===== src/rtl/con_input_fifo.sv =====
// con_input_fifo: staging FIFO between the three 16-bit connection buses and
// the input/kernel data shifters. One word triplet is captured per
// con_valid/con_ready handshake and presented downstream first-word
// fall-through with a valid/ready handshake, so shifter stalls never lose
// external data. Capture is blocked while the chip itself drives the buses.
//
// Optional statistics counters are compiled in with CON_FIFO_STATS_EN;
// without that macro stall_cycles and accepted are tied to zero.
module con_input_fifo #(
    parameter int IO_DATA_WIDTH = 16,
    parameter int DEPTH         = 4,
    parameter int CNT_WIDTH     = $clog2(DEPTH + 1)
) (
    input  logic                     clk,
    input  logic                     arst_in,
    input  logic [IO_DATA_WIDTH-1:0] con_1_in,
    input  logic [IO_DATA_WIDTH-1:0] con_2_in,
    input  logic [IO_DATA_WIDTH-1:0] con_3_in,
    input  logic                     con_valid,
    output logic                     con_ready,
    input  logic                     driving_cons,
    input  logic                     flush,
    output logic                     out_valid,
    input  logic                     out_ready,
    output logic [IO_DATA_WIDTH-1:0] out_row_1,
    output logic [IO_DATA_WIDTH-1:0] out_row_2,
    output logic [IO_DATA_WIDTH-1:0] out_row_3,
    output logic [CNT_WIDTH-1:0]     count,
    output logic [31:0]              stall_cycles,
    output logic [31:0]              accepted
);

    localparam int PTR_W = $clog2(DEPTH);
    localparam int ROW_W = 3 * IO_DATA_WIDTH;

    localparam logic [CNT_WIDTH-1:0] CNT_FULL = CNT_WIDTH'(DEPTH);
    localparam logic [CNT_WIDTH-1:0] CNT_ZERO = {CNT_WIDTH{1'b0}};
    localparam logic [CNT_WIDTH-1:0] CNT_ONE  = CNT_WIDTH'(1);
    localparam logic [PTR_W-1:0]     PTR_ZERO = {PTR_W{1'b0}};
    localparam logic [PTR_W-1:0]     PTR_ONE  = PTR_W'(1);
    localparam logic [ROW_W-1:0]     ROW_ZERO = {ROW_W{1'b0}};

    // Storage holds triplets packed as {word1, word2, word3}; it is not reset.
    logic [ROW_W-1:0]     mem_q [DEPTH];
    logic [ROW_W-1:0]     mem_d [DEPTH];

    logic [PTR_W-1:0]     wr_ptr_q, wr_ptr_d;
    logic [PTR_W-1:0]     rd_ptr_q, rd_ptr_d;
    logic [CNT_WIDTH-1:0] count_q,  count_d;

    logic                 con_ready_s;
    logic                 wr_en_s;
    logic                 rd_en_s;
    logic                 not_empty_s;
    logic [ROW_W-1:0]     wr_word_s;
    logic [ROW_W-1:0]     head_s;

    // Handshake qualifiers; con_ready depends only on registered count and
    // the two blocking inputs, never on con_valid or out_ready.
    always_comb begin
        not_empty_s = (count_q != CNT_ZERO);
        con_ready_s = (count_q != CNT_FULL) && !driving_cons && !flush;
        wr_en_s     = con_valid && con_ready_s;
        rd_en_s     = not_empty_s && out_ready;
        wr_word_s   = {con_1_in, con_2_in, con_3_in};
    end

    // Next-state for the storage array: only the slot at wr_ptr changes.
    always_comb begin
        mem_d = mem_q;
        if (wr_en_s) begin
            mem_d[wr_ptr_q] = wr_word_s;
        end else begin
            mem_d = mem_q;
        end
    end

    // Storage register update (intentionally without reset).
    always_ff @(posedge clk) begin
        mem_q <= mem_d;
    end

    // Next-state for pointers and occupancy; flush overrides read and write.
    always_comb begin
        wr_ptr_d = wr_ptr_q;
        rd_ptr_d = rd_ptr_q;
        count_d  = count_q;
        if (flush) begin
            wr_ptr_d = PTR_ZERO;
            rd_ptr_d = PTR_ZERO;
            count_d  = CNT_ZERO;
        end else begin
            if (wr_en_s) begin
                wr_ptr_d = wr_ptr_q + PTR_ONE;
            end else begin
                wr_ptr_d = wr_ptr_q;
            end
            if (rd_en_s) begin
                rd_ptr_d = rd_ptr_q + PTR_ONE;
            end else begin
                rd_ptr_d = rd_ptr_q;
            end
            case ({wr_en_s, rd_en_s})
                2'b10:   count_d = count_q + CNT_ONE;
                2'b01:   count_d = count_q - CNT_ONE;
                default: count_d = count_q;
            endcase
        end
    end

    // Pointer and occupancy registers with asynchronous reset.
    always_ff @(posedge clk or posedge arst_in) begin
        if (arst_in) begin
            wr_ptr_q <= PTR_ZERO;
            rd_ptr_q <= PTR_ZERO;
            count_q  <= CNT_ZERO;
        end else begin
            wr_ptr_q <= wr_ptr_d;
            rd_ptr_q <= rd_ptr_d;
            count_q  <= count_d;
        end
    end

    // Fall-through head: the word at rd_ptr, forced to zero when empty so
    // stale storage never leaks onto the outputs.
    always_comb begin
        if (not_empty_s) begin
            head_s = mem_q[rd_ptr_q];
        end else begin
            head_s = ROW_ZERO;
        end
    end

    assign con_ready = con_ready_s;
    assign out_valid = not_empty_s;
    assign out_row_1 = head_s[ROW_W-1 -: IO_DATA_WIDTH];
    assign out_row_2 = head_s[2*IO_DATA_WIDTH-1 -: IO_DATA_WIDTH];
    assign out_row_3 = head_s[IO_DATA_WIDTH-1 -: IO_DATA_WIDTH];
    assign count     = count_q;

`ifdef CON_FIFO_STATS_EN
    localparam logic [31:0] STAT_MAX  = 32'hFFFF_FFFF;
    localparam logic [31:0] STAT_ZERO = 32'h0000_0000;
    localparam logic [31:0] STAT_ONE  = 32'h0000_0001;

    logic [31:0] stall_cycles_q, stall_cycles_d;
    logic [31:0] accepted_q,     accepted_d;

    // Saturating statistics: stalls while the source waits, and accepted writes.
    always_comb begin
        stall_cycles_d = stall_cycles_q;
        accepted_d     = accepted_q;
        if (flush) begin
            stall_cycles_d = STAT_ZERO;
            accepted_d     = STAT_ZERO;
        end else begin
            if (con_valid && !con_ready_s && (stall_cycles_q != STAT_MAX)) begin
                stall_cycles_d = stall_cycles_q + STAT_ONE;
            end else begin
                stall_cycles_d = stall_cycles_q;
            end
            if (wr_en_s && (accepted_q != STAT_MAX)) begin
                accepted_d = accepted_q + STAT_ONE;
            end else begin
                accepted_d = accepted_q;
            end
        end
    end

    // Statistics registers with asynchronous reset.
    always_ff @(posedge clk or posedge arst_in) begin
        if (arst_in) begin
            stall_cycles_q <= STAT_ZERO;
            accepted_q     <= STAT_ZERO;
        end else begin
            stall_cycles_q <= stall_cycles_d;
            accepted_q     <= accepted_d;
        end
    end

    assign stall_cycles = stall_cycles_q;
    assign accepted     = accepted_q;
`else
    assign stall_cycles = 32'd0;
    assign accepted     = 32'd0;
`endif

endmodule


===== config.mk =====
export PLATFORM = asap7
export DESIGN_NAME = con_input_fifo
export DESIGN_NICKNAME = d
export VERILOG_FILES = /design/src/rtl/con_input_fifo.sv
export SDC_FILE = /design/constraint.sdc
export NUM_CORES = 1
export LEC_CHECK = 0
export BUFFER_PORTS_ARGS = -buffer_cell BUFx2_ASAP7_75t_R
export CORE_MARGIN = 1
export CORE_UTILIZATION = 35
export CORNER = BC
export CTS_BUF_LIST = BUFx16f_ASAP7_75t_R
export DETAILED_ROUTE_END_ITERATION = 8
export SLEW_MARGIN = 15
export SYNTH_ARGS = -nofsm -noshare
export SYNTH_HDL_FRONTEND = slang
export SYNTH_SLANG_ARGS = --single-unit

===== constraint.sdc =====
# times in ps, capacitances in fF
create_clock -name clk -period 190 [get_ports clk]
set_input_delay 19 -clock clk [delete_from_list [all_inputs] [get_ports clk]]
set_output_delay 19 -clock clk [all_outputs]
set_load 0.5 [all_outputs]

---- Yosys cells after proc, flatten, opt, wreduce, memory -nomap -nowiden ----
Index checks and enable logic that the tools add are counted.
operators by class
  $add $sub $neg .......................... 4
  magnitude comparators ................... 3
  eq/ne operators ......................... 3
  multiplexer cells ....................... 13
  bitwise operators ....................... 2
  reduce and logical (&&, ||, !) cells .... 11
operators by type and width
  operator                                                     number
  bitwise mux 192 bit                                          1
  2-to-1 mux 48 bit                                            4
  binary-select mux 48 bit (select 2 bit)                      1
  demux 48 bit (select 2 bit)                                  1
  2-to-1 mux 2 bit                                             4
  greater-or-equal comparator 3 bit (second input constant)    2
  NOT 2 -> 3 bit                                               2
  one-hot mux 3 bit (2 select lines)                           1
  nonzero test 3 bit                                           2
  logical AND 1 bit                                            5
  adder 2 x 1 -> 2 bit (second input constant)                 2
  nonzero test 2 bit                                           2
  adder 3 x 1 -> 3 bit (second input constant)                 1
  less-than comparator 3 x 1 -> 1 bit (second input constant)  1
  2-to-1 mux 3 bit                                             1
  inequality test 3 bit (second input constant)                1
  subtractor 3 x 1 -> 3 bit (second input constant)            1
  equality test 2 x 1 -> 1 bit (second input constant)         1
  equality test 2 bit (second input constant)                  1
  logical NOT 1 bit                                            2
word-level totals
  flip-flop bits (word level) ............. 199
  bits of input ports ..................... 54
  output and inout bits ................... 117
  word-level logic and storage cells ...... 43

---- Logic depth before layout (Yosys ltp) ----
Gate-level depths: netlist of the first run.
  depth in word-level cells ............... 7
  gate-level depth with buffers ........... 7
  mapped depth without buffers ............ 4

---- Least setup slack after synthesis of the first run ----
OpenSTA, ideal clock, no wires.
  path kind ............................... reg2reg
  start ................................... reg count_q[0] (netlist: count[0])
  end ..................................... reg mem_q[27] in the netlist's numbering
  setup time .............................. 15.0 ps
  arrival time ............................ 171.2 ps
  data required time ...................... 175.0 ps
  path slack .............................. 3.8 ps
  stages on the path, launching flop included .. 8
  period minus slack after synthesis ...... 186.2 ps
  path through ............................ DFFASRHQNx1 > BUFx4f > NAND2x1 > OA211x2 > AND3x1 > BUFx3 > BUFx3 > OA21x2
between the ends
  cells in the longest elaborated chain, start to end .. 4
ends and longest elaborated chain
  item                            line  RTL
  start: declaration              49    logic [CNT_WIDTH-1:0] count_q, count_d;
  start signal: assignment        120   count_q <= count_d;
  inequality test 3 bit           62    con_ready_s = (count_q != CNT_FULL) && !driving_cons && !flush;
  logical AND 1 bit (2 in a row)  62
  logical AND 1 bit               63    wr_en_s = con_valid && con_ready_s;
  end signal: assignment          80    mem_q <= mem_d;
  end: declaration                44    logic [ROW_W-1:0] mem_q [DEPTH];
No other way between the ends.
A chain may end at the register's enable or synchronous reset.

---- Worst setup path after layout of the first run ----
  start ................................... reg rd_ptr_q[0]
  end ..................................... out out_row_1[2]
between the ends
  cells in the longest elaborated chain, start to end .. 5
ends and longest elaborated chain
  item                                                  line  RTL
  start: declaration                                    48    logic [PTR_W-1:0] rd_ptr_q, rd_ptr_d;
  start signal: assignment                              119   rd_ptr_q <= rd_ptr_d;
  NOT 2 -> 3 bit (implied by the code)                  128   head_s = mem_q[rd_ptr_q];
  binary-select mux 48 bit (select 2 bit)               128
  2-to-1 mux 48 bit (implied by the code) (2 in a row)  128
  2-to-1 mux 48 bit                                     127   if (not_empty_s) begin
  end: declaration                                      25    output logic [IO_DATA_WIDTH-1:0] out_row_1,
No other way between the ends. The select of a mux whose other input is x is not followed.

==> flow_summary.json, run 1 <==
{
  "grt_usage_pct": 8.384,
  "grt_overflow": 0,
  "die-area_um2": 508.8,
  "clkTransAtPathRegs_ps": 13,
  "power.leakage_uw": 0.1342,
  "fin_crit_sh_pct": 121.7,
  "ys_types": 30,
  "violations": "negative setup slack",
  "final-hold-violation-count": 0,
  "routed_wl_um": 4019,
  "ioPinCount": 171,
  "areaGrowthSynthToFinish_pct": 23.90,
  "drv_cap": 0,
  "core.rowCount": 75,
  "slew_viol_final": 0,
  "vias": 12070,
  "place_congestion": 0.5409,
  "avgSynthCellArea_um2": 0.1183,
  "nNetsFinal": 1508,
  "synth_compound_area_share_pct": 23.94,
  "setup.worst_path.end_class": "primary output",
  "synth_xor_area_share_pct": 0.2169,
  "syn_inst": 1250,
  "ys_ff_latch": 199,
  "critPathMaxFanout": 22,
  "grt_pass1_vias": 10440,
  "dp_hpwl_um": 2292,
  "grt_pass1_wl_um": 5436,
  "cts_tree": "built",
  "initialDrtViolationCount": 284,
  "synth-seq-area-share_pct": 39.65,
  "layout_common_cells": "INVx1, DFFHQNx1, BUFx2, AND4x1, AO21x1",
  "hold_start": "con_3_in[15]",
  "start_util_pct": 35.60,
  "clk_latency_ps": 49,
  "worst_pin_slew_ps": 75.78,
  "reg2reg_setup_slack_ps": -26,
  "synthesis.area_um2": 147.9,
  "synthAdderAreaFrac_pct": 0,
  "port_buffers": 106,
  "fin_setup_tns_ps": -4135,
  "die_h_um": 22.56,
  "pre_cts_ws_ps": -0.8126,
  "synth-simple-area-share_pct": 20.33,
  "root_buffer": "BUFx16f",
  "diodes": 0,
  "drc": 0,
  "clock_path_buffers": 2,
  "layout-drive-gt1-share_pct": 37.83,
  "rsz0062_at_grt": "yes",
  "arrival_ps": 212,
  "fillerInstances": 2092,
  "h-tree-depth": 4,
  "final_common_cell": "INVx1",
  "cts_buffers": 17,
  "cp.required_ps": 171,
  "power_uw": 4887,
  "relSlewSlack_pct": 76.32,
  "wl_per_cell_um": 2.485,
  "crit_type": "register to primary output",
  "vias_per_cell": 7.466,
  "power_density_nw_per_um2": 26660,
  "core-area_um2": 415.5,
  "status": "finished, violations left",
  "hp-class": "input pin to register",
  "max_freq_mhz": 4324,
  "r2r_start": "count[0]$_DFFE_PP0P_",
  "fin_crit_ps": 231.3,
  "vdd_drop_max_mv": 11.66,
  "postRouteAntennaNets": 0,
  "die_width_um": 22.56,
  "layout_setup_ws_ps": -41.28,
  "cts.sinks": 199,
  "finalSetupViolCount": 232,
  "startpoint_type": "register",
  "drtPass1Iterations": 4,
  "fin_skew_ps": 5.385,
  "crit_start": "rd_ptr_q[0]$_DFFE_PP0P_",
  "grt_max_degree": 40,
  "synth_comb_area_leader": "compound AO/OA/AOI/OAI gates",
  "yosys_warnings": 1
}
-- repair_timing --
action | in CTS | in global routing
hold buffers | 52 | 0
setup buffers | 5 | 29
pin swaps | 1 | 28
endpoints found under the setup margin | 59 | 217
endpoints found under the hold margin | 147 | 0
gates resized for setup | 24 | 149
cloned | 0 | 44
-- state kept, by name, summed over array words and instances (netlist names) --
name	cells
mem_q	192
rd_ptr_q	2
count	3
wr_ptr_q	2
-- cells in the mapped netlist --
cell type | number | share of area (%)
AOI211x1 | 1 | 0.12
AO21x2 | 10 | 0.69
BUFx6f | 9 | 0.89
AND3x1 | 4 | 0.24
OAI21x1 | 1 | 0.079
TIEHIx1 | 1 | 0.030
NAND3x1 | 1 | 0.11
XNOR2x2 | 2 | 0.22
NOR2x1 | 2 | 0.12
AND2x4 | 1 | 0.099
TIELOx1 | 1 | 0.030
AO221x1 | 1 | 0.099
OR4x1 | 49 | 3.4
AOI21x1 | 6 | 0.47
NOR3x1 | 1 | 0.11
BUFx2 | 162 | 8.0
OA211x2 | 97 | 7.6
INVx1 | 202 | 6.0
OR3x1 | 4 | 0.24
DFFASRHQNx1 | 7 | 1.8
DFFHQNx1 | 192 | 38
AO211x2 | 1 | 0.16
AND2x2 | 3 | 0.18
AND4x1 | 145 | 10
NAND2x1 | 97 | 5.7
BUFx4f | 1 | 0.079
OR2x2 | 2 | 0.12
OA21x2 | 97 | 6.7
AO21x1 | 135 | 8.0
BUFx3 | 15 | 0.89
-- per-stage QoR --
step	area [µm²]	hold slack [ps]	std cells	utilization, %
finish	183.3	2.629	1617	44.11
detailed placement	156.6	28.97	1457	37.68
global placement	156.6	28.53	1457	37.68
floorplan	150.9	16.44	1319	-
global route	183.3	1.801	1617	44.11
CTS	170.3	0.08232	1546	40.98
-- where the power goes --
part           switching (µW)  internal, µW
Clock                     741          1010
Combinational             489           603
Sequential                113          1930
-- area by class of cell --
class	count	area (µm²)	area share (%)
Inverter	202	8.850	4.829
Multi-Input combinational cell	661	66.25	36.15
Timing Repair Buffer	302	33.56	18.31
Clock inverter	12	2.070	1.130
Clock buffer	20	6.415	3.500
Tie cell	71	3.106	1.695
Tap cell	150	4.374	2.387
Sequential cell	199	58.64	32.00
-- final timing paths --
kind,to,cells past startpoint
min,mem_q[159]$_DFFE_PP_,3
max reg2reg,mem_q[181]$_DFFE_PP_,8
max in group asynchronous,count[1]$_DFFE_PP0P_,6
min in group asynchronous,count[2]$_DFFE_PP0P_,5
min reg2reg,mem_q[94]$_DFFE_PP_,1
max,out_row_1[2],6
-- critical path, stage by stage (launching register included) --
cell and delay, ps:
DFFASRHQNx1 46, BUFx3 23, BUFx6f 23, NAND2x1 8
OA211x2 26, OA21x2 18, BUFx2 13
-- routing by layer --
layer	vias up	track usage [%]	wire length (µm)
M7	-	0	0
M6	0	0	0
M5	0	1.982	98
M4	120	2.405	368
M3	786	17.35	1981
M2	6611	18.92	1570
M1	4556	-	-
-- cells by family after synthesis --
group	after synthesis
XOR/XNOR	2
flip-flops	199
AO/OA/AOI/OAI	349
buffers and inverters	389
AND/OR/NAND/NOR	309
other	2
Power figures use the tool's default switching activity.
==> inputs of run 2 (changes only) <==
Settings changed: SETUP_SLACK_MARGIN set to 10.0, TNS_END_PERCENT set to 50.
==> flow_summary.json, run 2 (synthesis gave the netlist of run 1 again) <==
{
  "status": "finished, violations left",
  "violations": "negative setup slack",
  "vdd_drop_max_mv": 10.12,
  "root_buffer": "BUFx16f",
  "postPlaceCellArea_um2": 156.5,
  "die-area_um2": 508.8,
  "power_uw": 4701,
  "place_congestion": 0.5317,
  "setup.worst_path.end_class": "primary output",
  "power.switching_uw": 1265,
  "dp_hpwl_um": 2268,
  "die_h_um": 22.56,
  "fillerInstances": 2149,
  "fin_skew_ps": 5.015,
  "drv_cap": 0,
  "worst_pin_slew_ps": 104.9,
  "cts_buffers": 17,
  "layout_setup_ws_ps": -40.36,
  "final_common_cell": "INVx1",
  "cts_tree": "built",
  "areaGrowthSynthToFinish_pct": 21.98,
  "power.leakage_uw": 0.1323,
  "hp-class": "input pin to register",
  "crit_type": "register to primary output",
  "clock_power_share_pct": 32.8,
  "postRouteAntennaNets": 0,
  "clock_path_buffers": 2,
  "drc": 0,
  "fin_crit_sh_pct": 121.2,
  "rsz0062_at_grt": "yes",
  "drtPass1Iterations": 4,
  "grt_usage_pct": 8.984,
  "whs_ps": 4.901,
  "h-tree-depth": 4,
  "slew_viol_final": 0,
  "core.rowCount": 75,
  "wl_per_cell_um": 2.490,
  "layout_common_cells": "INVx1, DFFHQNx1, AND4x1, BUFx2, AO21x1",
  "grt_max_degree": 61,
  "port_buffers": 106,
  "startpoint_type": "register",
  "cp.required_ps": 171,
  "relSlewSlack_pct": 67.20,
  "max_flop_register": "mem_q",
  "die_width_um": 22.56,
  "pre_cts_ws_ps": 6.907,
  "grt_use_m4_pct": 2.512,
  "layout-drive-gt1-share_pct": 37.36,
  "p_int_uw": 3437,
  "largest_reg_flops": 192,
  "stdcell_area_um2": 180.4,
  "finalSetupViolCount": 196,
  "nNetsFinal": 1498,
  "p_sw_share_pct": 26.90,
  "seqPwrFrac_pct": 43.6,
  "power_density_nw_per_um2": 26060,
  "critPathMaxFanout": 13,
  "max_freq_mhz": 4341,
  "grt_overflow": 0,
  "diodes": 0,
  "grt_pass1_vias": 10300,
  "vias_per_cell": 7.394,
  "vias": 11870,
  "ioPinCount": 171,
  "combPwrFrac_pct": 23.6,
  "grt_pass1_wl_um": 5723,
  "core-area_um2": 415.5,
  "start_util_pct": 35.60,
  "clkTransAtPathRegs_ps": 11,
  "cts.sinks": 199,
  "arrival_ps": 211,
  "grt_use_m3_pct": 17.01,
  "busiest_layer": "M2",
  "grt_util_m2_pct": 22.22,
  "fin_crit_ps": 230.4,
  "final-hold-violation-count": 0,
  "routed_wl_um": 3999,
  "clk_latency_ps": 49,
  "initialDrtViolationCount": 265,
  "fin_setup_tns_ps": -2436
}
-- run 2: repair_timing --
item                                   in CTS  in global routing
setup endpoints to repair                 162                247
hold buffers                               53                  0
endpoints found under the hold margin     151                  0
gates resized for setup                   107                 83
setup buffers                              11                 16
pin swaps                                  49                 34
gates cloned                               21                 16
-- run 2: worst max-delay path: stages (launching register included) --
cell	delay [ps]
DFFASRHQNx1	48
BUFx6f	22
BUFx12f	21
NAND2x1	7
OA211x2	25
OA21x2	18
BUFx2	13
-- run 2: per-stage QoR --
step / utilization, % / instances
floorplan: - / 1319
global placement: 37.66 / 1459
detailed placement: 37.66 / 1459
CTS: 41.86 / 1575
global route: 43.42 / 1606
finish: 43.42 / 1606
-- run 2: final timing paths --
path / cells after the start / endpoint / start / slack, ps
setup / recovery: 6 / out_row_3[13] / rd_ptr_q[0]$_DFFE_PP0P_ / -40
hold / removal: 3 / mem_q[46]$_DFFE_PP_ / con_1_in[14] / 5
setup reg to reg: 8 / mem_q[17]$_DFFE_PP_ / count[0]$_DFFE_PP0P_ / -13
hold reg to reg: 1 / mem_q[142]$_DFFE_PP_ / mem_q[142]$_DFFE_PP_ / 37
max in group asynchronous: 5 / rd_ptr_q[1]$_DFFE_PP0P_ / arst_in / 167
min in group asynchronous: 5 / count[0]$_DFFE_PP0P_ / arst_in / 6
-- run 2: power groups by stage --
stage / Clock, µW / Sequential, µW / Combinational (µW)
2_1_floorplan: 0 / 2090 / 808
3_3_place_gp: 0 / 2090 / 966
3_5_place_dp: 0 / 2090 / 969
4_1_cts: 1560 / 2050 / 1060
5_1_grt: 1600 / 2060 / 1160
6_report: 1540 / 2050 / 1110
-- run 2: layer usage --
layer | vias up | wire (µm)
M6 | 0 | 0
M2 | 6482 | 1682
M4 | 125 | 382
M5 | 0 | 101
M1 | 4533 | -
M7 | - | 0
M3 | 734 | 1833
-- run 2: cell type report --
| cell class | instances | area [µm²] | area share [%] |
|---|---|---|---|
| inverter | 202 | 8.850 | 4.905 |
| sequential | 199 | 58.64 | 32.50 |
| tap | 150 | 4.374 | 2.424 |
| tie | 71 | 3.106 | 1.721 |
| multi-input combinational | 660 | 66.27 | 36.73 |
| clock buffer | 18 | 5.774 | 3.200 |
| timing repair buffer | 293 | 32.62 | 18.08 |
| clock inverter | 13 | 0.8019 | 0.4444 |
==> inputs of run 3 (changes only) <==
Settings changed: CORE_UTILIZATION 35 to 52, PLACE_DENSITY set to 0.78, SLEW_MARGIN 15 to unset.
==> flow_summary.json, run 3 (synthesis gave the netlist of run 1 again) <==
{
  "grt_pass1_vias": 10380,
  "initialDrtViolationCount": 289,
  "power.switching_uw": 1347,
  "reg2reg_setup_slack_ps": -14,
  "vias": 11740,
  "core-area_um2": 281.1,
  "dp_hpwl_um": 2019,
  "hp-class": "input pin to register",
  "cts_tree": "built",
  "violations": "negative setup slack",
  "slew_viol_final": 0,
  "cts.sinks": 199,
  "pre_cts_ws_ps": 4.312,
  "crit_type": "register to primary output",
  "die_width_um": 18.87,
  "place_congestion": 0.5337,
  "cp_top_family": "buffers and inverters",
  "setup.worst_path.end_class": "primary output",
  "die_h_um": 18.87,
  "timing.rr.end": "wr_ptr_q[0]$_DFFE_PP0P_",
  "p_int_uw": 3396,
  "p_sw_share_pct": 28.39,
  "stdcell_area_um2": 176.1,
  "grt_overflow": 0,
  "power_uw": 4743,
  "hold_depth": 3,
  "cp_num_buf_inv": 3,
  "utilization_pct": 62.64,
  "core.rowCount": 62,
  "max_flop_register": "mem_q",
  "status": "finished, violations left",
  "rsz0062_at_grt": "yes",
  "path_cells": "BUFx6f > BUFx3 > NAND2x1 > OA211x2 > OA21x2 > BUFx2",
  "relSlewSlack_pct": 57.24,
  "power_density_nw_per_um2": 26930,
  "grt_usage_pct": 11.08,
  "cts_buffers": 17,
  "clk_latency_ps": 48,
  "die-area_um2": 355.9,
  "final-hold-violation-count": 0,
  "largest_reg_flops": 192,
  "start_util_pct": 52.61,
  "clock_path_buffers": 2,
  "finalSetupViolCount": 166,
  "seqPwrFrac_pct": 43.2,
  "critPathMaxFanout": 12,
  "wl_per_cell_um": 2.264,
  "final_common_cell": "INVx1",
  "cp.required_ps": 171,
  "r2r_start": "count[2]$_DFFE_PP0P_",
  "nNetsFinal": 1465,
  "port_buffers": 106,
  "routed_wl_um": 3505,
  "clock_power_share_pct": 34.5,
  "grt_max_degree": 79,
  "ioPinCount": 171,
  "drv_cap": 0,
  "layout-drive-gt1-share_pct": 35.96,
  "diodes": 0,
  "clkTransAtPathRegs_ps": 12,
  "root_buffer": "BUFx16f",
  "drc": 0,
  "hold_start": "con_2_in[4]",
  "grt_pass1_wl_um": 5183,
  "fin_crit_sh_pct": 120.3,
  "fin_crit_ps": 228.5,
  "arrival_ps": 210,
  "cpPeakStageDelay_ps": 49,
  "postPlaceCellArea_um2": 155.0,
  "areaGrowthSynthToFinish_pct": 19.06,
  "layout_setup_ws_ps": -38.51,
  "r2r_cells": 6,
  "power.leakage_uw": 0.1239,
  "postRouteAntennaNets": 0,
  "startpoint_type": "register",
  "combPwrFrac_pct": 22.3,
  "fillerInstances": 1411,
  "whs_endpoint": "mem_q[116]$_DFFE_PP_",
  "vdd_drop_max_mv": 13.57,
  "critical_path.slowest_cell": "DFFASRHQNx1",
  "layout_common_cells": "INVx1, DFFHQNx1, BUFx2, AND4x1, AO21x1",
  "drtPass1Iterations": 4,
  "fin_skew_ps": 4.922,
  "h-tree-depth": 4,
  "max_freq_mhz": 4376,
  "worst_pin_slew_ps": 136.8,
  "vias_per_cell": 7.585
}
==> run 3: worst max path at each step <==
stage	slack [ps]	endpoint	start	cells after the start
global placement	7	mem_q[111]$_DFFE_PP_	count[1]$_DFFE_PP0P_	5
finish	-39	out_row_2[2]	rd_ptr_q[0]$_DFFE_PP0P_	6
detailed placement	4	mem_q[110]$_DFFE_PP_	count[1]$_DFFE_PP0P_	5
global route	-45	out_row_2[1]	rd_ptr_q[0]$_DFFE_PP0P_	6
CTS	-40	out_row_2[15]	rd_ptr_q[0]$_DFFE_PP0P_	6
floorplan	9	mem_q[181]$_DFFE_PP_	count[0]$_DFFE_PP0P_	7
==> run 3: repair_timing <==
action | 4_1_cts | 5_1_grt
cloned | 2 | 18
hold buffers | 50 | 1
endpoints found under the hold margin | 138 | 2
pin swaps | 31 | 62
setup endpoints to repair | 100 | 246
setup buffers | 9 | 18
resized for setup | 41 | 55
==> run 3: area by class of cell <==
cell class              instances  area (µm²)  share of cell area [%]
multi-input cells             660       66.30                   37.64
flip-flops and latches        199       58.64                   33.30
repair buffers                260       27.13                   15.41
inverters                     202       8.835                   5.017
clock buffers                  17       5.453                   3.096
well taps                     124       3.616                   2.053
tie cells                      71       3.106                   1.763
clock inverters                15       3.033                   1.722
==> run 3: through the flow <==
stage	hold slack (ps)	setup TNS (ps)	std cells
3_5_place_dp	28.13	0	1421
2_1_floorplan	16.44	0	1319
6_report	1.915	-2231	1548
3_3_place_gp	28.29	0	1421
4_1_cts	0.1777	-1650	1514
5_1_grt	0.6007	-3126	1548
==> run 3: power by group through the flow <==
stage / clock (µW) / combinational (µW) / sequential, µW
after detailed placement: 0 / 961 / 2100
after global routing: 1680 / 1110 / 2060
after floorplan: 0 / 808 / 2090
after CTS: 1630 / 1030 / 2050
after global placement: 0 / 953 / 2090
final: 1640 / 1060 / 2050
==> run 3: metal layers <==
layer,global-route usage [%],routed length (µm),vias to the layer above
M2,26.30,1249,6162
M5,2.701,95,0
M4,2.517,440,126
M3,22.41,1720,984
M1,-,-,4469
M7,0,0,-
M6,0,0,0
==> run 3: worst reg2reg max path: cells and delay by family, from the launching register on <==
family / cells / stage delay, ps
xor+xnor: 1 / 27
compound gates: 1 / 31
buf+inv: 3 / 72
simple gates: 1 / 15
flops: 1 / 43
